`src/rtl/setup_stim_pkg.sv`:
```
// Shared types and widths for the setup/hold stimulus transmitter.
package setup_stim_pkg;

    localparam int CMD_DATA_W   = 1;
    localparam int CMD_CNT_W    = 8;
    localparam int LAUNCH_CNT_W = 16;

    typedef enum logic [2:0] {
        IDLE,
        SETUP,
        STROBE,
        HOLD,
        DONE
    } state_e;

    typedef struct packed {
        logic [CMD_DATA_W-1:0] data;
        logic [CMD_CNT_W-1:0]  setup;
        logic [CMD_CNT_W-1:0]  hold;
        logic                  viol;
    } stim_cmd_t;

endpackage

```
`src/rtl/setup_stim_cnt.sv`:
```
// Loadable down-counter with zero flag; reused for the SETUP and HOLD intervals.
module setup_stim_cnt #(
    parameter int CNT_W = 8
) (
    input  logic             clk,
    input  logic             rst,
    input  logic             load,
    input  logic [CNT_W-1:0] load_val,
    input  logic             dec,
    output logic             zero
);

    logic [CNT_W-1:0] count;

    always_ff @(posedge clk or posedge rst) begin
        if (rst) begin
            count <= '0;
        end else if (load) begin
            count <= load_val;
        end else if (dec && (count != '0)) begin
            count <= count - 1'b1;
        end
    end

    assign zero = (count == '0);

endmodule

```
`src/rtl/setup_stim_gen.sv`:
```
// Launches data, then a reference strobe a programmed number of cycles later.
// Optional feature: define SETUP_STIM_VIOL_EN to allow setup-violating launches.
module setup_stim_gen
    import setup_stim_pkg::*;
#(
    parameter int DATA_W = CMD_DATA_W,
    parameter int CNT_W  = CMD_CNT_W
) (
    input  logic                    clk,
    input  logic                    rst,
    input  logic                    cmd_valid,
    output logic                    cmd_ready,
    input  logic [DATA_W-1:0]       cmd_data,
    input  logic [CNT_W-1:0]        cmd_setup,
    input  logic [CNT_W-1:0]        cmd_hold,
    input  logic                    cmd_viol,
    output logic [DATA_W-1:0]       data_out,
    output logic                    ref_out,
    output logic                    busy,
    output logic                    done,
    output logic                    viol_flag,
    output logic [LAUNCH_CNT_W-1:0] launch_cnt
);

    state_e           state, state_nxt;
    stim_cmd_t        cmd_q;
    logic             accept;
    logic             viol_req;
    logic             cnt_load;
    logic             cnt_dec;
    logic             cnt_zero;
    logic [CNT_W-1:0] cnt_val;
    logic [CNT_W-1:0] unused_setup;

    // Counter holds cycles remaining after the current one, so load max(s,1)-1.
    function automatic logic [CNT_W-1:0] setup_m1(input logic [CNT_W-1:0] s);
        return (s == '0) ? '0 : s - 1'b1;
    endfunction

`ifdef SETUP_STIM_VIOL_EN
    assign viol_req = cmd_viol;
`else
    logic unused_viol;
    assign unused_viol = cmd_viol;
    assign viol_req    = 1'b0;
`endif

    assign accept       = cmd_valid && (state == IDLE);
    assign unused_setup = cmd_q.setup;

    always_ff @(posedge clk or posedge rst) begin
        if (rst) begin
            state      <= IDLE;
            cmd_q      <= '0;
            data_out   <= '0;
            launch_cnt <= '0;
        end else begin
            state <= state_nxt;
            if (accept) begin
                cmd_q    <= '{data: cmd_data, setup: cmd_setup, hold: cmd_hold, viol: viol_req};
                data_out <= cmd_data;
            end
            if (state == STROBE) begin
                launch_cnt <= launch_cnt + 1'b1;
            end
        end
    end

    always_comb begin
        state_nxt = state;
        cnt_load  = 1'b0;
        cnt_dec   = 1'b0;
        cnt_val   = '0;
        case (state)
            IDLE: begin
                if (cmd_valid) begin
                    if (viol_req) begin
                        state_nxt = STROBE;
                    end else begin
                        state_nxt = SETUP;
                        cnt_load  = 1'b1;
                        cnt_val   = setup_m1(cmd_setup);
                    end
                end
            end
            SETUP: begin
                if (cnt_zero) state_nxt = STROBE;
                else          cnt_dec   = 1'b1;
            end
            STROBE: begin
                if (cmd_q.hold != '0) begin
                    state_nxt = HOLD;
                    cnt_load  = 1'b1;
                    cnt_val   = cmd_q.hold - 1'b1;
                end else begin
                    state_nxt = DONE;
                end
            end
            HOLD: begin
                if (cnt_zero) state_nxt = DONE;
                else          cnt_dec   = 1'b1;
            end
            DONE:    state_nxt = IDLE;
            default: state_nxt = IDLE;
        endcase
    end

    setup_stim_cnt #(.CNT_W(CNT_W)) u_cnt (
        .clk      (clk),
        .rst      (rst),
        .load     (cnt_load),
        .load_val (cnt_val),
        .dec      (cnt_dec),
        .zero     (cnt_zero)
    );

    assign cmd_ready = (state == IDLE) && !rst;
    assign busy      = (state != IDLE);
    assign ref_out   = (state == STROBE);
    assign done      = (state == DONE);
    assign viol_flag = ref_out && cmd_q.viol;

endmodule

```
`config.mk`:
```
export PLATFORM = asap7
export DESIGN_NAME = setup_stim_gen
export DESIGN_NICKNAME = d
export VERILOG_FILES = /design/src/rtl/setup_stim_pkg.sv /design/src/rtl/setup_stim_cnt.sv /design/src/rtl/setup_stim_gen.sv
export SDC_FILE = /design/constraint.sdc
export NUM_CORES = 1
export LEC_CHECK = 0
export BUFFER_PORTS_ARGS = -buffer_cell BUFx2_ASAP7_75t_R
export CORE_MARGIN = 1.5
export CORE_UTILIZATION = 31
export CORNER = WC
export DETAILED_ROUTE_END_ITERATION = 8
export GPL_ROUTABILITY_DRIVEN = 0
export PLACE_DENSITY = 0.55
export SYNTH_ARGS = -nofsm -noshare
export SYNTH_HDL_FRONTEND = slang
export SYNTH_HIERARCHICAL = 1
export SYNTH_MINIMUM_KEEP_SIZE = 0
export SYNTH_SLANG_ARGS = --single-unit
```
`constraint.sdc`:
```
# times in ps, capacitances in fF
create_clock -name clk -period 760 [get_ports clk]
set_clock_uncertainty 5 [all_clocks]
set_input_delay 228 -clock clk [delete_from_list [all_inputs] [get_ports clk]]
set_output_delay 228 -clock clk [all_outputs]
set_load 10 [all_outputs]
```
==> metrics.csv, run 1 <==
stage;metric;value;unit
run_status;outcome;complete, no violations;
pwr;clockPowerShare;11.6;%
cts;cts_max_path_buffers;2;
final_layout;regArea;13.6;sq um
pwr;power.sequential.fraction;37.5;%
drt;vias;2140;
placed_design;portBuffers;40;
sta;final_period_minus_worst_setup_slack;635;ps
floorplanning;fp.coreArea;101;sq um
pwr;static-leakage-power;388;nW
cts;clock-root-buffer;BUFx2;
sta;rsz0062_at_grt;false;
final_layout;multi_input_comb_area;16.0;sq um
logic_synthesis;yosys.area_share.adder;0;%
drt;drt_iter0_drc;2;
logic_synthesis;synth-async-reset-ratio;100;%
floorplanning;die-area;173;sq um
floorplanning;rows;37;
global_route;gr-usage-all-layers;4.26;%
cts;clk_latency;80;ps
global_route;grt_first_pass_wirelength;976;microns
drt;drt_pre_antenna_iters;4;
setup_path;timing.setup.critical_path_class;flop to flop;
placed_design;dp_hpwl;472;microns
final_layout;net_count_of_the_finished_layout;321;
sta;timing.max_slew.rel_slack;26.9;%
logic_synthesis;postSynth.topFlopCell;DFFASRHQNx1;
floorplanning;die_width;13.1;microns
final_layout;n_antenna_cell;0;
cts;cts_resized;0;
final_layout;drive_above_1_share;36.2;%
sta;layout_worst_path_cycle_share;83.6;%
global_route;total_congestion_overflow_after_global_routing;0;
pwr;internal_power;0.112;mW
logic_synthesis;postSynthAreaPerCell;0.142;sq um
logic_synthesis;netlist_instances;224;
sta;hold_viol;0;
logic_synthesis;synth_top_cell_by_area;DFFASRHQNx1;
cts;cts.sink_count;36;
drt;drt.antenna.violating_nets;0;
sta;timing.hold.ws;94.2;ps
setup_path;cp_max_fo;11;
global_route;grt_start_max_net_pins;29;
pwr;netSwitchingPower;0.0796;mW
sta;worst_slew_pin_slew;234;ps
logic_synthesis;yosys_register_bits;36;
cts;number_of_buffers_inserted_during_clock_tree_synthesis;5;
logic_synthesis;post_synthesis_simple_gate_area_fraction;22.5;%
pwr;power_density;4990;nW/um^2
sta;fin_ws;125;ps
logic_synthesis;synthesis.yosys.warnings;33;
setup_path;startpoint_type;flop;
drt;wl;598;microns
sta;tns;0;ps
drt;number_of_remaining_drc_errors;0;
logic_synthesis;area_fraction_in_compound_gates_after_synthesis;15.5;%
logic_synthesis;yosysMostFrequentCell;DFFASRHQNx1;
cts;post_cts.repair.setup_buffers;0;
logic_synthesis;yosysTopAreaCellShare;42.8;%
job;number_of_maximum_capacitance_constraint_violations;0;
floorplanning;starting_density;31.6;%
pwr;pwr-share-comb;51.0;%
cts;cts_htree_levels;2;
pwr;vdd_drop_max;0.00134;V
cts;clock_tree_from_tritoncts;done;
min_path;min-delay-path-class;flop to flop;
setup_path;critical_path_data_required_time;809;ps
sta;slew_violations;0;
floorplanning;floorplan.io_pins;43;
final_layout;layout.filler_cells;567;
logic_synthesis;yosys-top-cells-area;DFFASRHQNx1 (43%), XNOR2x2 (8.6%), OA21x2 (5.1%);
drt;detail_route.vias_per_cell;5.71;
setup_path;crit_arrival;684;ps
logic_synthesis;synthesis.area;31.9;sq um
drt;drt-wirelength-per-cell;1.59;microns
floorplanning;dieHeight;13.1;microns
cts;clk_transition_reported_paths;57;ps
final_layout;area_growth_from_synthesis_to_layout;20.9;%
sta;achievable-frequency;1570;MHz
logic_synthesis;synth_xor_area_share;12.3;%
cts;cts_hold_repair.buffers;0;
logic_synthesis;combinational_family_with_the_most_area_after_synthesis;simple AND/OR/NAND/NOR gates;
logic_synthesis;yosys.cell_types.count;32;
global_route;grt_pass1_vias;2094;
placed_design;preCtsSetupSlack;133;ps
logic_synthesis;yosysSeqAreaShare;42.8;%
final_layout;finished_core_util;38.2;%
pwr;switching_share;41.4;%
setup_path;setup.worst_path.end_class;flop;
pwr;finalPower;0.192;mW
logic_synthesis;ys_top_cells_by_count;DFFASRHQNx1 (36), INVx1 (34), XNOR2x2 (17);
sta;setup_viol;0;
-- registers in the layout, indices dropped and copies added (netlist names) --
register,count
state,3
data_out,1
cmd_q,8
u_cnt/count,8
launch_cnt,16
-- cell usage in the layout, fill, tap and decap left out, types with 2 or more instances in the layout --
cell,n
AND2x2,11
AND3x1,11
AND4x2,3
AO21x1,5
AO21x2,2
AO22x1,6
AOI21x1,5
BUFx2,46
DFFASRHQNx1,36
INVx1,33
INVx3,3
NAND2x1,14
NAND3x1,2
NOR2x1,4
OA21x2,16
OAI21x1,6
OR2x2,7
OR3x1,13
OR4x1,9
TIEHIx1,36
XNOR2x1,5
XNOR2x2,17
-- metal layers --
metal  wire length, microns  track usage, %  up-vias  share of wire [%]
M7                        0               0        -                  0
M2                      233            8.53     1183                 39
M3                      296            8.61       79                 49
M5                       27            1.85        2                4.5
M4                       40            1.78       30                6.7
M1                        -               -      846                  -
M6                        0               0        0                  0
-- cell type report --
class                           instances  share of cell area [%]
Multi-Input combinational cell        145                    41.6
Sequential cell                        36                    35.4
Timing Repair Buffer                   41                    7.76
Clock inverter                          3                   0.568
Clock buffer                            5                   0.946
Tap cell                               74                    5.60
Inverter                               34                    3.90
Tie cell                               37                    4.20
-- worst paths after layout --
path	start	endpoint	slack, ps	cells after the start
worst max-delay path	cmd_q[1]	u_cnt/count[5]	125	9
worst min-delay path	launch_cnt[15]	launch_cnt[15]	94	2
worst max register to register	cmd_q[1]	u_cnt/count[5]	125	9
worst min register to register	launch_cnt[15]	launch_cnt[15]	94	2
max in group asynchronous	rst	cmd_q[4]	486	3
min in group asynchronous	rst	u_cnt/count[5]	160	2
-- cell families (layout without fill, tap and decap cells) --
| family | after synthesis | count (layout) |
|---|---|---|
| simple gates | 77 | 77 |
| buf+inv | 40 | 83 |
| flops | 36 | 36 |
| compound gates | 44 | 44 |
| other cells | 3 | 37 |
| xor+xnor | 24 | 24 |
-- through the flow --
step           std cells  cell area, sq um
6_report             375              38.5
5_1_grt              375              38.5
4_1_cts              375              38.5
3_5_place_dp         367              38.0
3_3_place_gp         367              38.0
2_1_floorplan        258              33.4
-- worst max-delay path, stage by stage, from the launching register on --
cell         delay, ps
DFFASRHQNx1        127
AND5x1              81
AND2x2              44
AND3x1              48
NOR2x1              46
OR2x2               69
INVx1               78
NOR2x1              46
OAI22x1             28
OA21x2              35
-- power by group through the flow --
stage          Clock [mW]  Sequential (mW)  Combinational (mW)
2_1_floorplan           0           0.0704              0.0914
3_3_place_gp            0           0.0731              0.0977
3_5_place_dp            0           0.0733              0.0983
4_1_cts            0.0229           0.0722              0.0985
5_1_grt            0.0240           0.0736               0.103
6_report           0.0222           0.0720              0.0980
Power figures use the tool's default switching activity.
==> run 2, diff against run 1 <==
--- a/config.mk
+++ b/config.mk
@@ -5,13 +5,14 @@
 export SDC_FILE = /design/constraint.sdc
 export NUM_CORES = 1
 export LEC_CHECK = 0
+export ABC_AREA = 1
 export BUFFER_PORTS_ARGS = -buffer_cell BUFx2_ASAP7_75t_R
 export CORE_MARGIN = 1.5
 export CORE_UTILIZATION = 31
 export CORNER = WC
 export DETAILED_ROUTE_END_ITERATION = 8
 export GPL_ROUTABILITY_DRIVEN = 0
-export PLACE_DENSITY = 0.55
+export PLACE_DENSITY = 0.56
 export SYNTH_ARGS = -nofsm -noshare
 export SYNTH_HDL_FRONTEND = slang
 export SYNTH_HIERARCHICAL = 1
==> constraint.sdc (replaced) <==
# times in ps, capacitances in fF
create_clock -name clk -period 520 [get_ports clk]
set_clock_uncertainty 5 [all_clocks]
set_input_delay 156 -clock clk [delete_from_list [all_inputs] [get_ports clk]]
set_output_delay 156 -clock clk [all_outputs]
set_load 10 [all_outputs]
==> metrics.csv, run 2 <==
stage;metric;value;unit
final_layout;n_antenna_cell;0;
sta;achievable-frequency;1980;MHz
setup_path;critical_path.startpoint;state[2];
final_layout;layout.filler_cells;658;
setup_path;critical_path.top_delay_family;buffers and inverters;
logic_synthesis;postSynthAreaPerCell;0.131;sq um
logic_synthesis;yosysMostFrequentCell;INVx1;
pwr;static-leakage-power;481;nW
global_route;grt_pass1_vias;2618;
floorplanning;fp.coreArea;124;sq um
sta;timing.max_slew.rel_slack;40.1;%
cts;cts.sink_count;36;
placed_design;preCtsSetupSlack;16.0;ps
global_route;gr-usage-all-layers;4.77;%
pwr;internal_power;0.210;mW
final_layout;net_count_of_the_finished_layout;416;
setup_path;crit_path_cell_trace;BUFx3, NAND2x2, BUFx6f, NOR2x2, BUFx2;
global_route;grt_start_max_net_pins;29;
sta;rsz0062_at_grt;false;
cts;cts_max_path_buffers;2;
run_status;outcome;complete, no violations;
setup_path;r2r_start;state[2];
logic_synthesis;yosys-top-cells-area;DFFASRHQNx1 (35%), NAND2x1 (8.5%), NOR2x1 (7.6%);
drt;number_of_remaining_drc_errors;0;
pwr;pwr-share-comb;62.9;%
logic_synthesis;netlist_instances;299;
sta;fin_ws;15.9;ps
pwr;clockPowerShare;10.5;%
logic_synthesis;synth-async-reset-ratio;100;%
global_route;grt_first_pass_wirelength;1.23;mm
floorplanning;rows;41;
cts;clk_latency;80;ps
global_route;total_congestion_overflow_after_global_routing;0;
pwr;vdd_drop_max;0.00324;V
logic_synthesis;synthesis.yosys.warnings;33;
drt;vias;2673;
sta;final_period_minus_worst_setup_slack;504;ps
final_layout;reg_top3;launch_cnt (16), cmd_q (8), u_cnt/count (8);
setup_path;cp_max_fo;2;
drt;drt_pre_antenna_iters;2;
sta;hold_viol;0;
sta;setup_viol;0;
logic_synthesis;synthesis.area;39.1;sq um
floorplanning;starting_density;31.6;%
sta;tns;0;ps
cts;number_of_buffers_inserted_during_clock_tree_synthesis;5;
placed_design;dp_hpwl;606;microns
floorplanning;die_width;14.2;microns
setup_path;critical-path-slowest-cell;DFFASRHQNx1;
pwr;power.sequential.fraction;26.6;%
job;number_of_maximum_capacitance_constraint_violations;0;
setup_path;critical_path.n_buffers_inverters;3;
setup_path;timing.reg2reg.worst_path_depth;10;
setup_path;startpoint_type;flop;
setup_path;timing.setup.critical_path_class;flop to primary output;
cts;cts_htree_levels;2;
min_path;min-delay-path-class;primary input to async pin;
pwr;netSwitchingPower;0.195;mW
final_layout;area_growth_from_synthesis_to_layout;22.7;%
logic_synthesis;postSynth.topFlopCell;DFFASRHQNx1;
drt;drt.antenna.violating_nets;0;
final_layout;max_flop_register;launch_cnt;
floorplanning;dieHeight;14.2;microns
floorplanning;floorplan.io_pins;43;
setup_path;critical_path_data_required_time;359;ps
setup_path;stage_delay_of_the_slowest_cell_on_the_critical_path;99;ps
pwr;power_density;8450;nW/um^2
final_layout;drive_above_1_share;33.1;%
cts;clock_tree_from_tritoncts;done;
cts;clock-root-buffer;BUFx4;
setup_path;reg2reg_to;u_cnt/count[4];
pwr;switching_share;48.2;%
final_layout;largest_register_ffs;16;
final_layout;leading_cell_type_in_the_layout_fill_and_taps_excluded;BUFx2;
cts;clk_transition_reported_paths;33;ps
final_layout;final_cell_mix;BUFx2 (55), INVx1 (43), NAND2x1 (38);
logic_synthesis;yosysTopAreaCellShare;34.9;%
floorplanning;die-area;203;sq um
setup_path;setup.worst_path.end_class;primary output;
sta;worst_slew_pin_slew;192;ps
logic_synthesis;yosys_register_bits;36;
drt;drt_iter0_drc;28;
sta;layout_worst_path_cycle_share;96.9;%
drt;detail_route.vias_per_cell;5.59;
drt;wl;747;microns
pwr;finalPower;0.406;mW
placed_design;portBuffers;40;
setup_path;crit_arrival;343;ps
sta;slew_violations;0;
drt;drt-wirelength-per-cell;1.56;microns
logic_synthesis;yosys.cell_types.count;32;
logic_synthesis;synth_top_cell_by_area;DFFASRHQNx1;
setup_path;setup.reg_to_reg.worst_slack;26;ps
logic_synthesis;ys_top_cells_by_count;INVx1 (45), NAND2x1 (38), DFFASRHQNx1 (36);
logic_synthesis;yosysSeqAreaShare;34.9;%
## run 2: changes by cell type after synthesis, sizes merged, moves of 14 or more
cell   change
INV       +16
NAND2     +32
NOR2      +37
OA21      -14
XNOR2     -18
XOR2      +16
## run 2: layout make-up
type / count / area, sq um / share of cell area (%)
tie: 37 / 1.62 / 3.37
multi-input combinational: 207 / 22.8 / 47.4
inverter: 50 / 2.33 / 4.86
timing repair buffer: 58 / 4.42 / 9.20
tap: 82 / 2.39 / 4.98
sequential: 36 / 13.6 / 28.4
clock buffer: 8 / 0.831 / 1.73
## run 2: worst max path at each step
| stage | cells past startpoint | slack [ps] | end |
|---|---|---|---|
| 4_1_cts | 4 | 3 | done |
| 2_1_floorplan | 9 | 3 | u_cnt/count[0] |
| 3_5_place_dp | 8 | 16 | u_cnt/count[4] |
| 3_3_place_gp | 8 | 21 | u_cnt/count[6] |
| 6_report | 5 | 16 | ref_out |
| 5_1_grt | 4 | 0.3 | done |
## run 2: cells by family after synthesis
family          after synthesis  synth area share [%]
compound gates               55                  15.7
xor+xnor                     22                  9.02
buf+inv                      53                  6.63
flops                        36                  34.9
other cells                   3                 0.335
simple gates                130                  33.4
## run 2: what timing repair did
item	4_1_cts	5_1_grt
hold buffers	0	0
endpoints found under the setup margin	3	4
gates resized for setup	1	5
setup buffers	4	1
## run 2: per-stage QoR
stage          cell area [sq um]  utilization [%]  hold slack, ps  instances
2_1_floorplan               40.6                -            88.7        333
3_3_place_gp                46.6             37.7            93.5        465
3_5_place_dp                46.6             37.7            96.1        465
4_1_cts                     47.7             38.6            93.5        477
5_1_grt                     48.0             38.8            90.5        478
6_report                    48.0             38.8            93.8        478
## run 2: per-layer routing
layer	routed length [microns]	track usage [%]	up-vias
M1	-	-	1089
M3	368	9.48	91
M5	30	1.73	0
M4	46	1.71	32
M6	0	0	0
M7	0	0	-
M2	301	10.4	1461
## run 2: power groups by stage
stage | Clock, mW | Sequential (mW) | Combinational (mW)
global route | 0.0462 | 0.110 | 0.268
global placement | 0 | 0.111 | 0.246
CTS | 0.0439 | 0.108 | 0.254
finish | 0.0425 | 0.108 | 0.255
floorplan | 0 | 0.112 | 0.212
detailed placement | 0 | 0.111 | 0.248
## run 2: worst reg2reg max path: cells and delay by family, from the launching register on
kind                   cells  stage delay, ps
buffers and inverters      3             147
and+or+nand+nor            5             131
DFF                        1              99
AOI/OAI and AO/OA          2              86
==> run 3, diff against run 2 <==
==> constraint.sdc (replaced) <==
# times in ps, capacitances in fF
create_clock -name clk -period 430 [get_ports clk]
set_clock_uncertainty 5 [all_clocks]
set_input_delay 129 -clock clk [delete_from_list [all_inputs] [get_ports clk]]
set_output_delay 129 -clock clk [all_outputs]
set_load 10 [all_outputs]
==> metrics.csv, run 3 (synthesized netlist as in run 2, its figures left out) <==
stage;metric;value;unit
drt;drt_iter0_drc;33;
final_layout;drive_above_1_share;42.1;%
sta;achievable-frequency;2100;MHz
cts;clock_tree_from_tritoncts;done;
final_layout;finish.cell_count_without_fillers;531;
final_layout;n_antenna_cell;0;
final_layout;reg_top3;launch_cnt (16), cmd_q (8), u_cnt/count (8);
global_route;grt_start_max_net_pins;29;
cts;cts.sink_count;36;
setup_path;r2r_start;state[0];
cts;clk_latency;81;ps
final_layout;area_growth_from_synthesis_to_layout;36.9;%
sta;fin_ws;-47.3;ps
global_route;m2_usage;11.1;%
global_route;grt_pass1_vias;2771;
floorplanning;floorplan.io_pins;43;
sta;worst_slew_pin_slew;184;ps
floorplanning;dieHeight;14.2;microns
sta;setup_viol;11;
min_path;min-delay-path-class;primary input to async pin;
floorplanning;die_width;14.2;microns
cts;cts_htree_levels;2;
setup_path;startpoint_type;flop;
cts;number_of_buffers_inserted_during_clock_tree_synthesis;5;
run_status;outcome;finished, violations left;
setup_path;reg2reg_to;u_cnt/count[0];
global_route;total_congestion_overflow_after_global_routing;0;
sta;tns;-323;ps
placed_design;post-place-cells;499;
setup_path;crit_arrival;343;ps
sta;slew_violations;0;
drt;number_of_remaining_drc_errors;0;
floorplanning;rows;41;
sta;rsz0062_at_grt;true;
global_route;grt_first_pass_wirelength;1.27;mm
cts;cts_max_path_buffers;2;
drt;detail_route.vias_per_cell;5.37;
drt;drt.antenna.violating_nets;0;
pwr;vdd_drop_max;0.00450;V
pwr;static-leakage-power;610;nW
setup_path;cp_max_fo;3;
cts;clock-root-buffer;BUFx4;
setup_path;timing.setup.critical_path_class;flop to primary output;
drt;wl;762;microns
floorplanning;fp.coreArea;124;sq um
placed_design;dp_hpwl;622;microns
sta;layout_worst_path_cycle_share;111;%
final_layout;finished_core_util;43.3;%
final_layout;max_flop_register;launch_cnt;
sta;final_period_minus_worst_setup_slack;477;ps
final_layout;net_count_of_the_finished_layout;469;
global_route;gr-usage-all-layers;4.89;%
floorplanning;starting_density;31.6;%
sta;hold_viol;0;
placed_design;portBuffers;40;
final_layout;largest_register_ffs;16;
run_status;failed_checks;setup timing;
setup_path;timing.reg2reg.worst_path_depth;14;
drt;drt_pre_antenna_iters;2;
job;number_of_maximum_capacitance_constraint_violations;0;
setup_path;setup.reg_to_reg.worst_slack;-38;ps
setup_path;setup.worst_path.end_class;primary output;
final_layout;leading_cell_type_in_the_layout_fill_and_taps_excluded;BUFx2;
drt;vias;2849;
drt;drt-wirelength-per-cell;1.44;microns
cts;clk_transition_reported_paths;36;ps
global_route;use_m4;1.47;%
global_route;global_route.peak_usage_layer;M2;
sta;timing.max_slew.rel_slack;42.5;%
setup_path;critical_path_data_required_time;296;ps
floorplanning;die-area;203;sq um
final_layout;final_cell_mix;BUFx2 (82), INVx1 (42), NAND2x1 (36), DFFASRHQNx1 (36), TIEHIx1 (36);
global_route;gr-usage-m3;9.69;%
pwr;power_density;10500;nW/um^2
setup_path;critical_path.startpoint;state[0];
## run 3: changes by cell type in the layout (fill, tap and decap cells not counted), sizes merged
| cell | change |
|---|---|
| BUF | +52 |
| INV | +1 |
## run 3: worst max path at each step
| stage | depth (start not counted) | end | slack, ps |
|---|---|---|---|
| after floorplan | 9 | u_cnt/count[0] | -85 |
| after global placement | 10 | u_cnt/count[6] | -1 |
| after detailed placement | 10 | u_cnt/count[6] | -2 |
| after CTS | 6 | cmd_ready | -52 |
| after global routing | 6 | cmd_ready | -57 |
| final | 6 | cmd_ready | -47 |
## run 3: metrics by stage
step	setup slack, ps	total power, mW	hold slack (ps)	cell area [sq um]
5_1_grt	-57.4	0.588	65.5	53.6
3_5_place_dp	-2.39	0.471	95.2	49.5
2_1_floorplan	-85.0	0.392	88.7	40.7
4_1_cts	-52.1	0.555	67.1	52.7
6_report	-47.3	0.562	65.3	53.6
3_3_place_gp	-1.14	0.469	94.3	49.5
## run 3: report_power, final
part / internal [mW] / total (mW) / leakage, nW / switching, mW
clock network: 0.0328 / 0.0614 / 18.5 / 0.0285
logic: 0.174 / 0.382 / 515 / 0.207
registers: 0.102 / 0.119 / 76.9 / 0.0168
total: 0.309 / 0.562 / 610 / 0.253
## run 3: layout make-up
| cell class | instances | area (sq um) |
|---|---|---|
| Fill cell | 676 | 70.2 |
| Multi-Input combinational cell | 207 | 23.1 |
| Sequential cell | 36 | 13.6 |
| Timing Repair Buffer | 111 | 9.39 |
| Tap cell | 82 | 2.39 |
| Inverter | 50 | 2.38 |
| Tie cell | 37 | 1.62 |
| Clock buffer | 7 | 0.919 |
| Clock inverter | 1 | 0.102 |
## run 3: metal layers
layer / vias up / wire length [microns]
M1: 1194 / -
M2: 1539 / 312
M3: 87 / 375
M4: 29 / 45
M5: 0 / 28
M6: 0 / 0
M7: - / 0
## run 3: timing repair
item / 4_1_cts / 5_1_grt
setup endpoints to repair: 18 / 23
hold buffers: 0 / 0
pin swaps: 3 / 10
setup buffers: 17 / 9
gates resized for setup: 32 / 13
## run 3: worst max-delay path, cell delays in order, from the launching register on
cell and delay [ps]:
DFFASRHQNx1 97, BUFx6f 36, NAND2x2 21, NOR2x2 19, BUFx6f 30, AND2x4 28, BUFx12f 29
